The PDK used here is IHP SG13G2 with a modified .lib file: the timing, capacitance and power values were changed, while the .lef, .gds and wire RC files are unchanged. All results below are for the modified .lib, and differ from what the original PDK gives.

## src/rtl/attn_tile_streamer_if.sv

```systemverilog
// Core-side bus of the attention tile streamer: launch, operand stream, result return.
interface attn_tile_streamer_if #(
  parameter int DATA_WIDTH = 16
);
  logic                  start;
  logic [15:0]           k_tile;
  logic                  in_valid;
  logic                  in_ready;
  logic [DATA_WIDTH-1:0] q;
  logic [DATA_WIDTH-1:0] k;
  logic [DATA_WIDTH-1:0] v;
  logic                  out_valid;
  logic                  out_ready;
  logic [DATA_WIDTH-1:0] out_data;

  modport master (
    output start, k_tile, in_valid, q, k, v, out_ready,
    input  in_ready, out_valid, out_data
  );

  modport slave (
    input  start, k_tile, in_valid, q, k, v, out_ready,
    output in_ready, out_valid, out_data
  );
endinterface

```

## src/rtl/attn_tile_streamer.sv

```systemverilog
// Host-side initiator for the attention core: buffers one Q/K/V tile, launches the
// core, streams operand beats, collects the result and reports status/statistics.
//
// state    | meaning
// ---------+-------------------------------------------------------------
// IDLE     | waiting for host_start; host writes land in the buffers
// LAUNCH   | one-cycle core start pulse, first payload is being loaded
// STREAM   | presenting operand beats until beat L-1 is accepted
// WAIT_OUT | waiting for the single result word from the core
module attn_tile_streamer #(
  parameter int DATA_WIDTH = 16,
  parameter int ADDR_W     = 6,
  parameter int TIMEOUT    = 1024
) (
  input  logic                  clk,
  input  logic                  rst_n,
  input  logic                  host_wr_en,
  input  logic [1:0]            host_wr_sel,
  input  logic [ADDR_W-1:0]     host_wr_addr,
  input  logic [DATA_WIDTH-1:0] host_wr_data,
  input  logic                  host_start,
  input  logic [15:0]           host_len,
  output logic                  host_busy,
  output logic                  host_done,
  output logic                  host_err,
  output logic [DATA_WIDTH-1:0] host_result,
  output logic                  host_result_valid,
  output logic [31:0]           stall_cycles,
  attn_tile_streamer_if.master  core
);

  localparam int DEPTH = 2 ** ADDR_W;
  localparam int TW    = $clog2(TIMEOUT + 1);
  localparam logic [TW-1:0]     TMR_LOAD = TW'(TIMEOUT - 1);
  localparam logic [ADDR_W:0]   PTR_ONE  = {{ADDR_W{1'b0}}, 1'b1};
  localparam logic [ADDR_W-1:0] IDX_ONE  = {{(ADDR_W-1){1'b0}}, 1'b1};

  typedef enum logic [1:0] {
    S_IDLE,
    S_LAUNCH,
    S_STREAM,
    S_WAIT_OUT
  } state_t;

  state_t state, state_nxt;

  logic [DATA_WIDTH-1:0] q_mem [DEPTH];
  logic [DATA_WIDTH-1:0] k_mem [DEPTH];
  logic [DATA_WIDTH-1:0] v_mem [DEPTH];

  logic [DATA_WIDTH-1:0] q_reg, k_reg, v_reg;
  logic [ADDR_W:0]       rd_ptr;
  logic [ADDR_W-1:0]     nxt_idx;
  logic [TW-1:0]         tmr;
  logic [15:0]           k_tile;
  logic [16:0]           eff_len;
  logic                  len_ok;
  logic                  start_ok, start_bad;
  logic                  in_hs, out_hs, last_beat, waiting, tmr_expired;

  // The extra length bit lets a zero length stand for a full DEPTH tile.
  assign eff_len   = (host_len == 16'd0) ? 17'(DEPTH) : {1'b0, host_len};
  assign len_ok    = (eff_len <= 17'(DEPTH));
  assign start_ok  = (state == S_IDLE) && host_start && len_ok;
  assign start_bad = (state == S_IDLE) && host_start && !len_ok;

  assign in_hs       = (state == S_STREAM) && core.in_ready;
  assign out_hs      = (state == S_WAIT_OUT) && core.out_valid;
  assign last_beat   = in_hs && (16'(rd_ptr) == (k_tile - 16'd1));
  assign waiting     = (state == S_STREAM) || (state == S_WAIT_OUT);
  assign tmr_expired = waiting && !in_hs && !out_hs && (tmr == '0);
  assign nxt_idx     = rd_ptr[ADDR_W-1:0] + IDX_ONE;

  assign core.q      = q_reg;
  assign core.k      = k_reg;
  assign core.v      = v_reg;
  assign core.k_tile = k_tile;

  // State register.
  always_ff @(posedge clk or negedge rst_n) begin
    if (!rst_n) state <= S_IDLE;
    else        state <= state_nxt;
  end

  // Next-state and state-decoded outputs.
  always_comb begin
    state_nxt      = state;
    host_busy      = 1'b1;
    core.start     = 1'b0;
    core.in_valid  = 1'b0;
    core.out_ready = 1'b0;
    case (state)
      S_IDLE: begin
        host_busy = 1'b0;
        if (start_ok) state_nxt = S_LAUNCH;
      end
      S_LAUNCH: begin
        core.start = 1'b1;
        state_nxt  = S_STREAM;
      end
      S_STREAM: begin
        core.in_valid = 1'b1;
        if (last_beat)        state_nxt = S_WAIT_OUT;
        else if (tmr_expired) state_nxt = S_IDLE;
      end
      S_WAIT_OUT: begin
        core.out_ready = 1'b1;
        if (out_hs || tmr_expired) state_nxt = S_IDLE;
      end
      default: state_nxt = S_IDLE;
    endcase
  end

  // Operand buffers; only writable while idle so a running stream never sees new data.
  always_ff @(posedge clk) begin
    if (host_wr_en && (state == S_IDLE)) begin
      case (host_wr_sel)
        2'd0:    q_mem[host_wr_addr] <= host_wr_data;
        2'd1:    k_mem[host_wr_addr] <= host_wr_data;
        2'd2:    v_mem[host_wr_addr] <= host_wr_data;
        default: ;
      endcase
    end
  end

  // Run bookkeeping: tile length, read pointer, payload, timer, status and statistics.
  always_ff @(posedge clk or negedge rst_n) begin
    if (!rst_n) begin
      k_tile            <= '0;
      rd_ptr            <= '0;
      tmr               <= '0;
      q_reg             <= '0;
      k_reg             <= '0;
      v_reg             <= '0;
      stall_cycles      <= '0;
      host_done         <= 1'b0;
      host_err          <= 1'b0;
      host_result       <= '0;
      host_result_valid <= 1'b0;
    end else begin
      host_done <= 1'b0;

      if (start_ok) begin
        k_tile            <= eff_len[15:0];
        rd_ptr            <= '0;
        tmr               <= TMR_LOAD;
        stall_cycles      <= '0;
        host_err          <= 1'b0;
        host_result_valid <= 1'b0;
      end

      if (start_bad) host_err <= 1'b1;

      // Payload is loaded a beat ahead so the core sees registered operands only.
      if (state == S_LAUNCH) begin
        q_reg <= q_mem[rd_ptr[ADDR_W-1:0]];
        k_reg <= k_mem[rd_ptr[ADDR_W-1:0]];
        v_reg <= v_mem[rd_ptr[ADDR_W-1:0]];
      end

      if ((state == S_STREAM) && !core.in_ready && (stall_cycles != '1))
        stall_cycles <= stall_cycles + 32'd1;

      if (in_hs) begin
        rd_ptr <= rd_ptr + PTR_ONE;
        tmr    <= TMR_LOAD;
        q_reg  <= q_mem[nxt_idx];
        k_reg  <= k_mem[nxt_idx];
        v_reg  <= v_mem[nxt_idx];
      end else if (waiting && !out_hs && (tmr != '0)) begin
        tmr <= tmr - 1'b1;
      end

      if (out_hs) begin
        host_result       <= core.out_data;
        host_result_valid <= 1'b1;
        host_done         <= 1'b1;
      end

      if (tmr_expired) begin
        host_err  <= 1'b1;
        host_done <= 1'b1;
      end
    end
  end

endmodule

```

## src/flat_wrapper.sv

```systemverilog
// flat-port wrapper written by rule: the top's interface ports become plain ports
module attn_tile_streamer_flat 
#(
  parameter int DATA_WIDTH = 16,
  parameter int ADDR_W     = 6,
  parameter int TIMEOUT    = 1024
)
  (clk, rst_n, host_wr_en, host_wr_sel, host_wr_addr, host_wr_data, host_start, host_len, host_busy, host_done, host_err, host_result, host_result_valid, stall_cycles, core_start, core_k_tile, core_in_valid, core_q, core_k, core_v, core_out_ready, core_in_ready, core_out_valid, core_out_data);
  attn_tile_streamer_if #(.DATA_WIDTH(DATA_WIDTH)) core_i ();
  input  logic clk;
  input  logic rst_n;
  input  logic host_wr_en;
  input  logic [1:0] host_wr_sel;
  input  logic [ADDR_W-1:0] host_wr_addr;
  input  logic [DATA_WIDTH-1:0] host_wr_data;
  input  logic host_start;
  input  logic [15:0] host_len;
  output logic host_busy;
  output logic host_done;
  output logic host_err;
  output logic [DATA_WIDTH-1:0] host_result;
  output logic host_result_valid;
  output logic [31:0] stall_cycles;
  output wire logic [$bits(core_i.start)-1:0] core_start;
  output wire logic [$bits(core_i.k_tile)-1:0] core_k_tile;
  output wire logic [$bits(core_i.in_valid)-1:0] core_in_valid;
  output wire logic [$bits(core_i.q)-1:0] core_q;
  output wire logic [$bits(core_i.k)-1:0] core_k;
  output wire logic [$bits(core_i.v)-1:0] core_v;
  output wire logic [$bits(core_i.out_ready)-1:0] core_out_ready;
  input wire logic [$bits(core_i.in_ready)-1:0] core_in_ready;
  input wire logic [$bits(core_i.out_valid)-1:0] core_out_valid;
  input wire logic [$bits(core_i.out_data)-1:0] core_out_data;
  assign core_start = core_i.start;
  assign core_k_tile = core_i.k_tile;
  assign core_in_valid = core_i.in_valid;
  assign core_q = core_i.q;
  assign core_k = core_i.k;
  assign core_v = core_i.v;
  assign core_out_ready = core_i.out_ready;
  assign core_i.in_ready = core_in_ready;
  assign core_i.out_valid = core_out_valid;
  assign core_i.out_data = core_out_data;
  attn_tile_streamer #(.DATA_WIDTH(DATA_WIDTH), .ADDR_W(ADDR_W), .TIMEOUT(TIMEOUT)) u_core (.clk(clk), .rst_n(rst_n), .host_wr_en(host_wr_en), .host_wr_sel(host_wr_sel), .host_wr_addr(host_wr_addr), .host_wr_data(host_wr_data), .host_start(host_start), .host_len(host_len), .host_busy(host_busy), .host_done(host_done), .host_err(host_err), .host_result(host_result), .host_result_valid(host_result_valid), .stall_cycles(stall_cycles), .core(core_i));
endmodule
```

## config.mk

```make
export PLATFORM = ihp-sg13g2
export DESIGN_NAME = attn_tile_streamer_flat
export DESIGN_NICKNAME = d
export VERILOG_FILES = /design/src/rtl/attn_tile_streamer_if.sv /design/src/rtl/attn_tile_streamer.sv /design/src/flat_wrapper.sv
export SDC_FILE = /design/constraint.sdc
export NUM_CORES = 2
export LEC_CHECK = 0
export BUFFER_PORTS_ARGS = -buffer_cell sg13g2_buf_2
export CORE_UTILIZATION = 55
export CTS_CLUSTER_DIAMETER = 60
export DETAILED_ROUTE_END_ITERATION = 16
export LIB_FILES = /design/modified/sg13g2_stdcell_typ_1p20V_25C.lib
export PLACE_DENSITY_LB_ADDON = 0.25
export SYNTH_ARGS = -nofsm -noshare
export SYNTH_HDL_FRONTEND = slang
export SYNTH_SLANG_ARGS = --single-unit
```

## constraint.sdc

```tcl
create_clock -name clk -period 1.1 [get_ports clk]
set_input_delay 0.055 -clock clk [delete_from_list [all_inputs] [get_ports clk]]
set_output_delay 0.055 -clock clk [all_outputs]
set_load 0.05 [all_outputs]
```

## ihp-sg13g2_excerpts/config.mk

```make
# Excerpt of ihp-sg13g2/config.mk
# The design's config.mk overrides what is set with ?=.
export DONT_USE_CELLS += \
sg13g2_lgcp_1 \
sg13g2_sighold \
sg13g2_slgcp_1 \
sg13g2_dfrbp_2
export IO_PLACER_V ?= Metal2
export IO_PLACER_H ?= Metal3
export CORE_MARGIN ?= 17.5
export PLACE_DENSITY ?= 0.65
export MIN_ROUTING_LAYER    ?= Metal2
export MAX_ROUTING_LAYER    ?= Metal5
```

## ihp-sg13g2_excerpts/tech.lef

```lef
# Excerpt of ihp-sg13g2/lef/sg13g2_tech.lef
LAYER Metal2
  TYPE ROUTING ;
  DIRECTION VERTICAL ;
  PITCH 0.48 ;
  WIDTH 0.20 ;
END Metal2
LAYER Metal3
  TYPE ROUTING ;
  DIRECTION HORIZONTAL ;
  PITCH 0.42 ;
  WIDTH 0.20 ;
END Metal3
LAYER Metal4
  TYPE ROUTING ;
  DIRECTION VERTICAL ;
  PITCH 0.48 ;
  WIDTH 0.20 ;
END Metal4
LAYER Metal5
  TYPE ROUTING ;
  DIRECTION HORIZONTAL ;
  PITCH 0.42 ;
  WIDTH 0.20 ;
END Metal5
# Excerpt of ihp-sg13g2/lef/sg13g2_stdcell.lef
SITE CoreSite
  CLASS CORE ;
  SIZE 0.48 BY 3.78 ;
END CoreSite
```

## ihp-sg13g2_excerpts/setRC.tcl

```tcl
# Excerpt of ihp-sg13g2/setRC.tcl
# kohm/um and pF/um, for estimates until the routed wires are extracted.
set_layer_rc -layer Metal2 -resistance 2.53519E-03 -capacitance 1.69121E-04
set_layer_rc -layer Metal3 -resistance 1.54329E-03 -capacitance 1.82832E-04
set_layer_rc -layer Metal4 -resistance 6.31424E-04 -capacitance 1.66454E-04
set_layer_rc -layer Metal5 -resistance 6.84051E-04 -capacitance 8.57431E-05
set_wire_rc -signal -resistance 2.07259E-03 -capacitance 1.73072E-04
set_wire_rc -clock -resistance 2.48603E-03 -capacitance 1.44812E-04
```

## ihp-sg13g2_excerpts/modified/cells.lib

```liberty
/* modified .lib: these are not the original PDK's values */
/* Excerpt of the modified library that the flow read. Cells: for some kinds of gate, the type with
   the most total area after synthesis. Some cells of the worst setup path after synthesis are
   included. Some of that path's arcs have their delay table, with only the index points near the
   path's slews and loads. Where several tables fit an arc's edges, the slowest sets its delay;
   tables that set no delay on this path are left out. Further tables are examples, with their first
   few index points only. Everything else is left out. */
/* /design/modified/sg13g2_stdcell_typ_1p20V_25C.lib (modified) */
library (sg13g2_stdcell_typ_1p20V_25C) {
  delay_model : table_lookup;
  capacitive_load_unit (1,pf);
  leakage_power_unit : "1pW";
  time_unit : "1ns";
  voltage_unit : "1V";
  nom_voltage : 1.2;
  power_lut_template (POWER_7x7ds1) {
    variable_1 : input_transition_time;
    variable_2 : total_output_net_capacitance;
  }
  lu_table_template (TIMING_DELAY_7x7ds1) {
    variable_1 : input_net_transition;
    variable_2 : total_output_net_capacitance;
  }
  power_lut_template (passive_POWER_7x1ds1) {
    variable_1 : input_transition_time;
  }
  cell (sg13g2_a22oi_1) {
    area : 10.8486;
    cell_leakage_power : 119.424;
    pin (Y) {
      direction : "output";
      function : "!((A1*A2)+(B1*B2))";
      timing () {
        related_pin : "B1";
        timing_sense : negative_unate;
        timing_type : combinational;
        when : "(A1 * !A2)";
        cell_rise (TIMING_DELAY_7x7ds1) {
          index_1 ("0.0186, 0.0966");
          index_2 ("0.001, 0.0234, 0.039");
          values ( \
            "0.0387683, 0.128714, 0.19005", \
            "0.0595636, 0.153154, 0.214681" \
          );
        }
      }
    }
    pin (A1) {
      direction : "input";
      capacitance : 0.00344501;
    }
    pin (A2) {
      direction : "input";
      capacitance : 0.00343622;
    }
    pin (B1) {
      direction : "input";
      capacitance : 0.00337204;
    }
    pin (B2) {
      direction : "input";
      capacitance : 0.00334708;
    }
  }
  cell (sg13g2_and2_1) {
    area : 9.072;
    cell_leakage_power : 156.875;
    pin (X) {
      direction : "output";
      function : "(A*B)";
    }
    pin (A) {
      direction : "input";
      capacitance : 0.00320363;
    }
    pin (B) {
      direction : "input";
      capacitance : 0.00319551;
    }
  }
  cell (sg13g2_and4_1) {
    area : 14.5152;
    pin (X) {
      direction : "output";
      function : "(A*B*C*D)";
      timing () {
        related_pin : "C";
        timing_sense : positive_unate;
        timing_type : combinational;
        cell_rise (TIMING_DELAY_7x7ds1) {
          index_1 ("0.0186, 0.0966");
          index_2 ("0.001, 0.0234");
          values ( \
            "0.082763, 0.133524", \
            "0.100031, 0.150968" \
          );
        }
      }
    }
    pin (A) {
      direction : "input";
      capacitance : 0.00298591;
    }
    pin (B) {
      direction : "input";
      capacitance : 0.0031447;
    }
    pin (C) {
      direction : "input";
      capacitance : 0.0031389;
    }
    pin (D) {
      direction : "input";
      capacitance : 0.00314893;
    }
  }
  cell (sg13g2_buf_4) {
    area : 14.5152;
    cell_leakage_power : 219.28;
    pin (X) {
      direction : "output";
      function : "A";
      internal_power () {
        related_pin : "A";
        rise_power (POWER_7x7ds1) {
          index_1 ("0.0186, 0.0966");
          index_2 ("0.001, 0.0936, 0.156");
          values ( \
            "0.0170416, 0.018724, 0.018858", \
            "0.0167919, 0.0179653, 0.0182552" \
          );
        }
      }
    }
    pin (A) {
      direction : "input";
      capacitance : 0.00429449;
    }
  }
  cell (sg13g2_buf_8) {
    area : 23.5872;
    pin (X) {
      direction : "output";
      function : "A";
      timing () {
        related_pin : "A";
        timing_sense : positive_unate;
        timing_type : combinational;
        cell_rise (TIMING_DELAY_7x7ds1) {
          index_1 ("0.0186, 0.0966, 0.174");
          index_2 ("0.001, 0.1872");
          values ( \
            "0.0536356, 0.123563", \
            "0.0899314, 0.160987", \
            "0.113545, 0.186486" \
          );
        }
      }
    }
    pin (A) {
      direction : "input";
      capacitance : 0.0099363;
    }
  }
  cell (sg13g2_dfrbpq_1) {
    area : 48.9888;
    cell_leakage_power : 311.415;
    pin (Q) {
      direction : "output";
      function : "IQ";
      timing () {
        related_pin : "CLK";
        timing_sense : non_unate;
        timing_type : rising_edge;
        cell_rise (TIMING_DELAY_7x7ds1) {
          index_1 ("0.0186, 0.0966, 0.174");
          index_2 ("0.039, 0.0648, 0.108");
          values ( \
            "0.180113, 0.228985, 0.310273", \
            "0.206131, 0.254759, 0.336102", \
            "0.223496, 0.272117, 0.353434" \
          );
        }
      }
    }
    pin (CLK) {
      direction : "input";
      capacitance : 0.00324053;
      internal_power () {
        rise_power (passive_POWER_7x1ds1) {
          index_1 ("0.0186, 0.0966");
          values ( \
            "0.00839557, 0.00810198" \
          );
        }
      }
    }
    pin (D) {
      direction : "input";
      capacitance : 0.00166096;
    }
    pin (RESET_B) {
      direction : "input";
      capacitance : 0.00595139;
    }
    ff (IQ,IQN) {
      clear : "RESET_B'";
      clocked_on : "CLK";
      next_state : "D";
    }
  }
  cell (sg13g2_inv_1) {
    area : 5.4432;
    cell_leakage_power : 76.8639;
    pin (Y) {
      direction : "output";
      function : "!(A)";
      timing () {
        related_pin : "A";
        timing_sense : negative_unate;
        timing_type : combinational;
        cell_rise (TIMING_DELAY_7x7ds1) {
          index_1 ("0.0186, 0.0966");
          index_2 ("0.001, 0.0234");
          values ( \
            "0.0135727, 0.056032", \
            "0.02629, 0.0840701" \
          );
        }
      }
    }
    pin (A) {
      direction : "input";
      capacitance : 0.00358431;
    }
  }
  cell (sg13g2_mux2_1) {
    area : 18.144;
    cell_leakage_power : 189.681;
    pin (X) {
      direction : "output";
      function : "(!S*A0)+(S*A1)";
      timing () {
        related_pin : "A0";
        timing_sense : positive_unate;
        timing_type : combinational;
        cell_rise (TIMING_DELAY_7x7ds1) {
          index_1 ("0.0186, 0.0966, 0.174");
          index_2 ("0.001, 0.0234");
          values ( \
            "0.0419918, 0.0795274", \
            "0.0608677, 0.0985802", \
            "0.0737127, 0.1119" \
          );
        }
      }
      internal_power () {
        related_pin : "S";
        rise_power (POWER_7x7ds1) {
          index_1 ("0.0186, 0.0966, 0.174");
          index_2 ("0.001, 0.0234, 0.039");
          values ( \
            "0.00835063, 0.00870078, 0.00872608", \
            "0.0082666, 0.00859899, 0.00865272", \
            "0.00823789, 0.00850515, 0.00856182" \
          );
        }
      }
    }
    pin (A0) {
      direction : "input";
      capacitance : 0.00330885;
    }
    pin (A1) {
      direction : "input";
      capacitance : 0.00343269;
    }
    pin (S) {
      direction : "input";
      capacitance : 0.00600987;
    }
  }
  cell (sg13g2_nand2_1) {
    area : 7.2576;
    cell_leakage_power : 64.184;
    pin (Y) {
      direction : "output";
      function : "!(A*B)";
    }
    pin (A) {
      direction : "input";
      capacitance : 0.00294365;
    }
    pin (B) {
      direction : "input";
      capacitance : 0.00303768;
    }
  }
  cell (sg13g2_nand4_1) {
    area : 10.8864;
    pin (Y) {
      direction : "output";
      function : "!(A*B*C*D)";
      timing () {
        related_pin : "C";
        timing_sense : negative_unate;
        timing_type : combinational;
        cell_fall (TIMING_DELAY_7x7ds1) {
          index_1 ("0.0186, 0.0966, 0.174");
          index_2 ("0.001, 0.0234");
          values ( \
            "0.053849, 0.174838", \
            "0.0712912, 0.195229", \
            "0.0834788, 0.212956" \
          );
        }
      }
    }
    pin (A) {
      direction : "input";
      capacitance : 0.00292845;
    }
    pin (B) {
      direction : "input";
      capacitance : 0.00307055;
    }
    pin (C) {
      direction : "input";
      capacitance : 0.00308965;
    }
    pin (D) {
      direction : "input";
      capacitance : 0.00305933;
    }
  }
  cell (sg13g2_nor2_1) {
    area : 7.2576;
    cell_leakage_power : 51.4126;
    pin (Y) {
      direction : "output";
      function : "!(A+B)";
    }
    pin (A) {
      direction : "input";
      capacitance : 0.00301027;
    }
    pin (B) {
      direction : "input";
      capacitance : 0.00288987;
    }
  }
  cell (sg13g2_nor2_2) {
    area : 10.8864;
    pin (Y) {
      direction : "output";
      function : "!(A+B)";
      timing () {
        related_pin : "B";
        timing_sense : negative_unate;
        timing_type : combinational;
        cell_rise (TIMING_DELAY_7x7ds1) {
          index_1 ("0.0186, 0.0966, 0.174");
          index_2 ("0.001, 0.0234");
          values ( \
            "0.0245381, 0.0784606", \
            "0.0407521, 0.105261", \
            "0.0490953, 0.127674" \
          );
        }
      }
    }
    pin (A) {
      direction : "input";
      capacitance : 0.00574529;
    }
    pin (B) {
      direction : "input";
      capacitance : 0.00554828;
    }
  }
  cell (sg13g2_o21ai_1) {
    area : 9.072;
    cell_leakage_power : 150.702;
    pin (Y) {
      direction : "output";
      function : "!((A1+A2)*B1)";
      timing () {
        related_pin : "A1";
        timing_sense : negative_unate;
        timing_type : combinational;
        cell_rise (TIMING_DELAY_7x7ds1) {
          index_1 ("0.0186, 0.0966, 0.174");
          index_2 ("0.001, 0.0234, 0.039");
          values ( \
            "0.035426, 0.118522, 0.175422", \
            "0.0505346, 0.135697, 0.192746", \
            "0.0603585, 0.150395, 0.207653" \
          );
        }
      }
    }
    pin (A1) {
      direction : "input";
      capacitance : 0.00438302;
    }
    pin (A2) {
      direction : "input";
      capacitance : 0.00434278;
    }
    pin (B1) {
      direction : "input";
      capacitance : 0.00417252;
    }
  }
  cell (sg13g2_or2_1) {
    area : 9.072;
    cell_leakage_power : 110.299;
    pin (X) {
      direction : "output";
      function : "(A+B)";
      timing () {
        related_pin : "A";
        timing_sense : positive_unate;
        timing_type : combinational;
        cell_rise (TIMING_DELAY_7x7ds1) {
          index_1 ("0.0186, 0.0966, 0.174");
          index_2 ("0.001, 0.0234");
          values ( \
            "0.032129, 0.0697344", \
            "0.0533123, 0.091216", \
            "0.0669733, 0.105372" \
          );
        }
      }
    }
    pin (A) {
      direction : "input";
      capacitance : 0.00328344;
    }
    pin (B) {
      direction : "input";
      capacitance : 0.00305517;
    }
  }
  cell (sg13g2_tiehi) {
    area : 7.2576;
    cell_leakage_power : 53.4208;
    pin (L_HI) {
      direction : "output";
      function : "1";
    }
  }
  cell (sg13g2_xnor2_1) {
    area : 14.5152;
    cell_leakage_power : 148.023;
    pin (Y) {
      direction : "output";
      function : "!(A^B)";
      timing () {
        related_pin : "A";
        timing_sense : non_unate;
        timing_type : combinational;
        cell_rise (TIMING_DELAY_7x7ds1) {
          index_1 ("0.0186, 0.0966");
          index_2 ("0.001, 0.0234, 0.039");
          values ( \
            "0.0315497, 0.108121, 0.160281", \
            "0.0475239, 0.126778, 0.17915" \
          );
        }
      }
    }
    pin (A) {
      direction : "input";
      capacitance : 0.00579044;
    }
    pin (B) {
      direction : "input";
      capacitance : 0.00524096;
    }
  }
}
```

(results with the modified .lib)
# Word-level counts from Yosys, hierarchy flattened
# Memories as Yosys holds them, arrays and structs flattened.
# Index checks and enable logic that the tools add are counted.
# word_totals
latch_bits	0
inputBits	62
romBits	0
word_cells	101
output_inout_bits	119
memories	3
reg_bits	135
ram_bits	3072
# mem_list
memory	depth	width	read_ports	rd_clocked_by_memory_dff	write_ports	line_no	rtl
u_core.k_mem	64	16	2	0	1	attn_tile_streamer.sv:48	logic [DATA_WIDTH-1:0] k_mem [DEPTH];
u_core.q_mem	64	16	2	0	1	attn_tile_streamer.sv:47	logic [DATA_WIDTH-1:0] q_mem [DEPTH];
u_core.v_mem	64	16	2	0	1	attn_tile_streamer.sv:49	logic [DATA_WIDTH-1:0] v_mem [DEPTH];
# op_classes
n_mul	0
n_mux	38
addsub	5
reduce_logical	32
n_shift	0
div	0
bitwise_logic	0
eq_ne	10
order_cmp	1
# op_table
op	n
two-way mux 16 bit	7
two-way mux 32 bit	2
two-way mux 11 bit	3
adder 32 x 1 -> 32 bit, second input constant	1
inequality test 32 bit, second input constant	1
two-way mux 1 bit	19
<= comparator 17 x 7 -> 1 bit, second input constant	1
== test 7 x 16 -> 1 bit	1
logical NOT 16 bit	1
subtractor 16 x 1 -> 16 bit, second input constant	1
logical AND 1 bit	14
two-way mux 7 bit	2
logical NOT 11 bit	1
nonzero test 11 bit	1
subtractor 11 x 1 -> 11 bit, second input constant	1
two-way mux 2 bit	4
one-hot mux 2 bit (4 select lines)	1
nonzero test 2 bit	4
adder 7 x 1 -> 7 bit, second input constant	1
adder 6 x 1 -> 6 bit, second input constant	1
== test 2 bit, second input constant	3
nonzero test 3 bit	2
== test 2 x 1 -> 1 bit, second input constant	2
logical NOT 1 bit	4
6 further kinds	8

# Longest topological paths before layout
# logic_depth
depth_word	9
ltp_mapped	14
depth_no_buf	7

# Worst setup path before layout
# No wires, ideal clock.
# synth_timing
path_type	flip-flop to flip-flop
startpoint	register u_core.stall_cycles[2]
endpoint	register u_core.stall_cycles[7]
path_buffers	7
path_stages_with_launch	15
arrival_time_ps	1291
period_less_slack_ps	1374
path_slack_ps	-274
required_ps	1018
path_cell_list	dfrbpq_1 buf_8 and4_1 buf_8 nand4_1 buf_4 nor4_2 buf_8 a21oi_2 buf_8 nor2_2 buf_8 buf_16 nor2_1 a22oi_1
# synth_via
elab_chain_cells	3
word_cells_on_any_way	5
cone_classes	1 x add/sub; 1 x eq/ne; 1 x mux; 2 x reduce/logical
# synth_rtl
element	line_no	rtl
from (decl)	attn_tile_streamer.sv:28	output logic [31:0] stall_cycles,
from (signal assigned)	attn_tile_streamer.sv:162	stall_cycles <= stall_cycles + 32'd1;
branches (longest 3 deep; another with adder 32 x 1 -> 32 bit)	n/a	
# Several ways; the timed one is not identified.
# A chain may end at the register's enable or synchronous reset.

# Worst setup path after layout
# layout_timing
startpoint	register u_core.state[1]
endpoint	memory u_core.q_mem[57][15]
# layout_via
elab_chain_cells	4
# layout_rtl
element	line_no	rtl
from (decl)	attn_tile_streamer.sv:45	state_t state, state_nxt;
from (signal assigned)	attn_tile_streamer.sv:82	else state <= state_nxt;
logical NOT 2 bit	attn_tile_streamer.sv:116	if (host_wr_en && (state == S_IDLE)) begin
logical AND 1 bit	attn_tile_streamer.sv:116	
two-way mux 1 bit	attn_tile_streamer.sv:116	
two-way mux 1 bit (not written as such)	attn_tile_streamer.sv:118	2'd0: q_mem[host_wr_addr] <= host_wr_data;
to (decl)	attn_tile_streamer.sv:47	
# No other way between the ends.

# Cells and area after synthesis, for the excerpt's cell types
# synth_cell_usage
cell	n	total_area_um2
dfrbpq_1	3207	157107.1
mux2_1	3521	63885.0
buf_4	595	8636.5
buf_8	164	3868.3
nand2_1	478	3469.1
o21ai_1	380	3447.4
a22oi_1	260	2820.6
nor2_1	260	1887.0
and2_1	170	1542.2
nand4_1	58	631.4
or2_1	34	308.4
inv_1	47	255.8
and4_1	13	188.7
xnor2_1	11	159.7
nor2_2	5	54.4
tiehi	1	7.3
other types (20)	3163	70206.4
all cells	12367	318475.4

# Worst setup path after synthesis, arc by arc
# No wires, ideal clock.
# synth_launch
path_type	flip-flop to flip-flop
launch_clk_at_ns	0.0000
# synth_path_arcs
cell	arc	edge_in_out	input_transition_ns	fanout	load_cap_pF	cell_delay_ns
dfrbpq_1	CLK -> Q	rise -> rise	0.0000	2	0.0601	0.2139
buf_8	A -> X	rise -> rise	0.1701	4	0.0153	0.1180
and4_1	C -> X	rise -> rise	0.0275	1	0.0101	0.1054
buf_8	A -> X	rise -> rise	0.0409	7	0.0222	0.0720
nand4_1	C -> Y	rise -> fall	0.0246	1	0.0041	0.0720
buf_4	A -> X	fall -> fall	0.0681	6	0.0208	0.0960
nor4_2	B -> Y	fall -> rise	0.0310	1	0.0101	0.1304
buf_8	A -> X	rise -> rise	0.1159	6	0.0221	0.1039
a21oi_2	A1 -> Y	rise -> fall	0.0279	1	0.0098	0.0397
buf_8	A -> X	fall -> fall	0.0336	7	0.0238	0.0751
nor2_2	B -> Y	fall -> rise	0.0240	1	0.0101	0.0479
buf_8	A -> X	rise -> rise	0.0478	4	0.0433	0.0832
buf_16	A -> X	rise -> rise	0.0346	10	0.0435	0.0692
nor2_1	B -> Y	rise -> fall	0.0244	1	0.0032	0.0228
a22oi_1	B1 -> Y	fall -> rise	0.0204	1	0.0016	0.0418
# synth_capture
arrival_time_ns	1.2914
required_ns	1.0175
path_slack_ns	-0.2739

(results with the modified .lib)
==> impl_metrics.ini <==
[synthesis]
synth_ff_type = dfrbpq_1
synth_top_area_cell = dfrbpq_1
yosysSeqAreaShare_pct = 49.3
ys_types = 36
netlist_area_um2 = 318000
synth.area.top_cells = dfrbpq_1 (49%), mux2_1 (20%), mux4_1 (17%)
ys_ff_latch = 3207
netlist_instances = 12367
ys_warn_count = 1
synth_top_area_share_pct = 49.3
syn_avg_cell_area_um2 = 25.8

[floorplan]
ios = 181
die_h_um = 796
design.core.area_um2 = 575000
nWellTaps = 0
die_area_um2 = 634000
die_w_um = 796
row_count = 200
start_util_pct = 55.4

[clocking]
cts_htree_levels = 7
cts_buffers = 653
clock_sinks = 3207
cts_tree = built
clock_path_buffers = 5
clkTransAtPathRegs_ps = 30
cts-root-buf = buf_16
clk_latency_ps = 560

[global_route]
overflow = 0
grt_antenna_before_repair = 25
grt_usage_pct = 17.9
grt_pass1_wl_um = 1240000
grt_max_degree = 17
grt_pass1_vias = 128720

[sta]
slew_headroom_pct = 80.2
max_freq_mhz = 664
post-route-period-util_pct = 137
tightest_slew_ps = 498
clock_skew_ps = 27.2
slew_viol_final = 0
rsz0062_at_grt = true
setup_viol = 3188
hold_viol_final = 0
fin_crit_ps = 1510
final.setup.worst_slack_ps = -407
drv_fanout = 4

[drt]
dr.first_iter.drc_count = 12744
drc = 0
drt-wirelength-per-cell_um = 49.3
ant_nets = 0
vias = 131394
drtPass1Iterations = 5
wirelength_um = 924000
viasPerCell = 7.01

[worst_hold_path]
min_path_type = reg2reg

[cells_and_area]
area_growth_pct = 32.8
top_regs = u_core.k_mem (1024), u_core.q_mem (1024), u_core.v_mem (1024)
fill_cells = 21043
drive_gt1_share_pct = 19.8
nNetsFinal = 18547

[critical_path]
cp_common_cell = buf_8
slowest_delay_ps = 140
cp_slowest_cell = dfrbpq_2
worstPathCellList = buf_1 > nor2_2 > buf_8 > nand2_2 > buf_1 > nor3_2 > buf_8 > buf_8 > nand3_1 > buf_8 > buf_1 > buf_8 > mux2_1
critPathKind = reg2reg
critPathBufInv = 8
end_kind = flip-flop
critical_path_peak_fanout = 7
cp_top_family = buffers and inverters
crit_path_start_kind = flip-flop
arrival_ps = 1990
critPathRequiredTime_ps = 1580

[pwr]
power_mw = 324
p_leak_nw = 11200
power.density_nw_per_um2 = 766
vdd_drop_max_uv = 41700

[placed_design]
place.gp.congestion = 0.601
portBuffers = 180
hpwlAfterDp_um = 708000
post-place-ws_ps = -621

[run]
maxCapViolations = 0

[outcome]
violations = fanout limit, setup timing
outcome = complete, but fails checks
[cells by family (layout without fill, tap and decap cells)]
kind of cell | after synthesis | count (layout) | share of synthesized area, %
mux | 4938 | 4938 | 37.0
flops | 3207 | 3207 | 49.3
buf+inv | 1605 | 4899 | 6.03
simple gates | 1524 | 1524 | 4.07
compound gates | 1077 | 1077 | 3.48
xor+xnor | 15 | 15 | 0.0684
other cells | 1 | 3078 | 0.00228
[metal layers]
layer	up-vias	global-route usage, %	wire [um]
Metal5	-	0.292	7930
Metal2	63703	40.6	426000
Metal1	60252	-	-
Metal3	6970	28.6	400000
Metal4	469	3.52	90000
[layout make-up]
cell class	instances	area (um^2)	share of cell area [%]
Timing Repair Buffer	3950	65700	15.5
Clock buffer	756	33500	7.92
Tie cell	3072	22300	5.27
Inverter	47	283	0.0669
Sequential cell	3207	157000	37.1
Multi-Input combinational cell	7554	143000	33.8
Antenna cell	6	32.7	0.00772
Clock inverter	146	992	0.235
[cell usage after synthesis, drive strengths merged (13+ instances only)]
library cell / count
mux2: 3521
dfrbpq: 3207
buf: 1558
mux4: 1417
nand2: 479
o21ai: 380
a21oi: 266
nor2: 265
a22oi: 260
nand3: 173
and2: 170
a221oi: 123
nor3: 90
nand2b: 88
nor2b: 63
nand4: 58
a21o: 48
inv: 47
or2: 34
nor4: 32
or3: 21
nand3b: 18
and3: 15
and4: 13
[metrics by stage]
step | instances | instance area [um^2] | util, % | setup TNS (ps) | hold WS (ps)
final | 18738 | 423000 | 73.6 | -856380 | 184
after floorplan | 15438 | 342000 | - | -4680 | 121
after global routing | 18736 | 423000 | 73.6 | -1234000 | 29.6
after CTS | 18595 | 415000 | 72.2 | -642670 | 1.13
after detailed placement | 17483 | 375000 | 65.2 | -575850 | 178
after global placement | 17473 | 375000 | 65.2 | -559360 | 173
[worst reg2reg max path: stages, from the launching register on]
cell and delay [ps]:
dfrbpq_2 140, buf_1 80, nor2_2 80, buf_8 90, nand2_2 120, buf_1 120
nor3_2 140, buf_8 140, buf_8 80, nand3_1 80, buf_8 110, buf_1 90
buf_8 90, mux2_1 80
[final timing paths]
kind | startpoint | end | slack [ps] | cells after the start
worst min-delay path | u_core.tmr[10] | u_core.tmr[10] | 180 | 1
worst max register to register | u_core.state[1] | u_core.q_mem[57][15] | -410 | 13
worst min register to register | u_core.tmr[10] | u_core.tmr[10] | 180 | 1
min in group asynchronous | rst_n | u_core.host_result[3] | 300 | 3
worst max-delay path | u_core.state[1] | u_core.q_mem[57][15] | -410 | 13
max in group asynchronous | rst_n | u_core.core.k[1] | 170 | 6
[power breakdown]
group | switching [mW] | internal [mW]
logic | 26.5 | 34.3
clock network | 49.0 | 93.1
registers | 0.544 | 120
[repair_timing]
| item | CTS | global route |
|---|---|---|
| setup endpoints to repair | 3260 | 3310 |
| setup buffers | 115 | 168 |
| hold endpoints to repair | 2792 | 51 |
| hold buffers | 101 | 2 |
| resized for setup | 368 | 696 |
| pin swaps | 80 | 143 |
[cells in the final DEF (no fill, tap or decap), types with 260 or more instances in the layout]
master    count
buf_1      1217
dfrbpq_1   3190
a22oi_1     260
buf_8       999
o21ai_1     380
nand2_1     401
mux4_1     1417
mux2_1     3501
buf_16     1126
buf_2       791
buf_4       471
tiehi      3072
No activity file was read; power rests on OpenSTA's default activity.
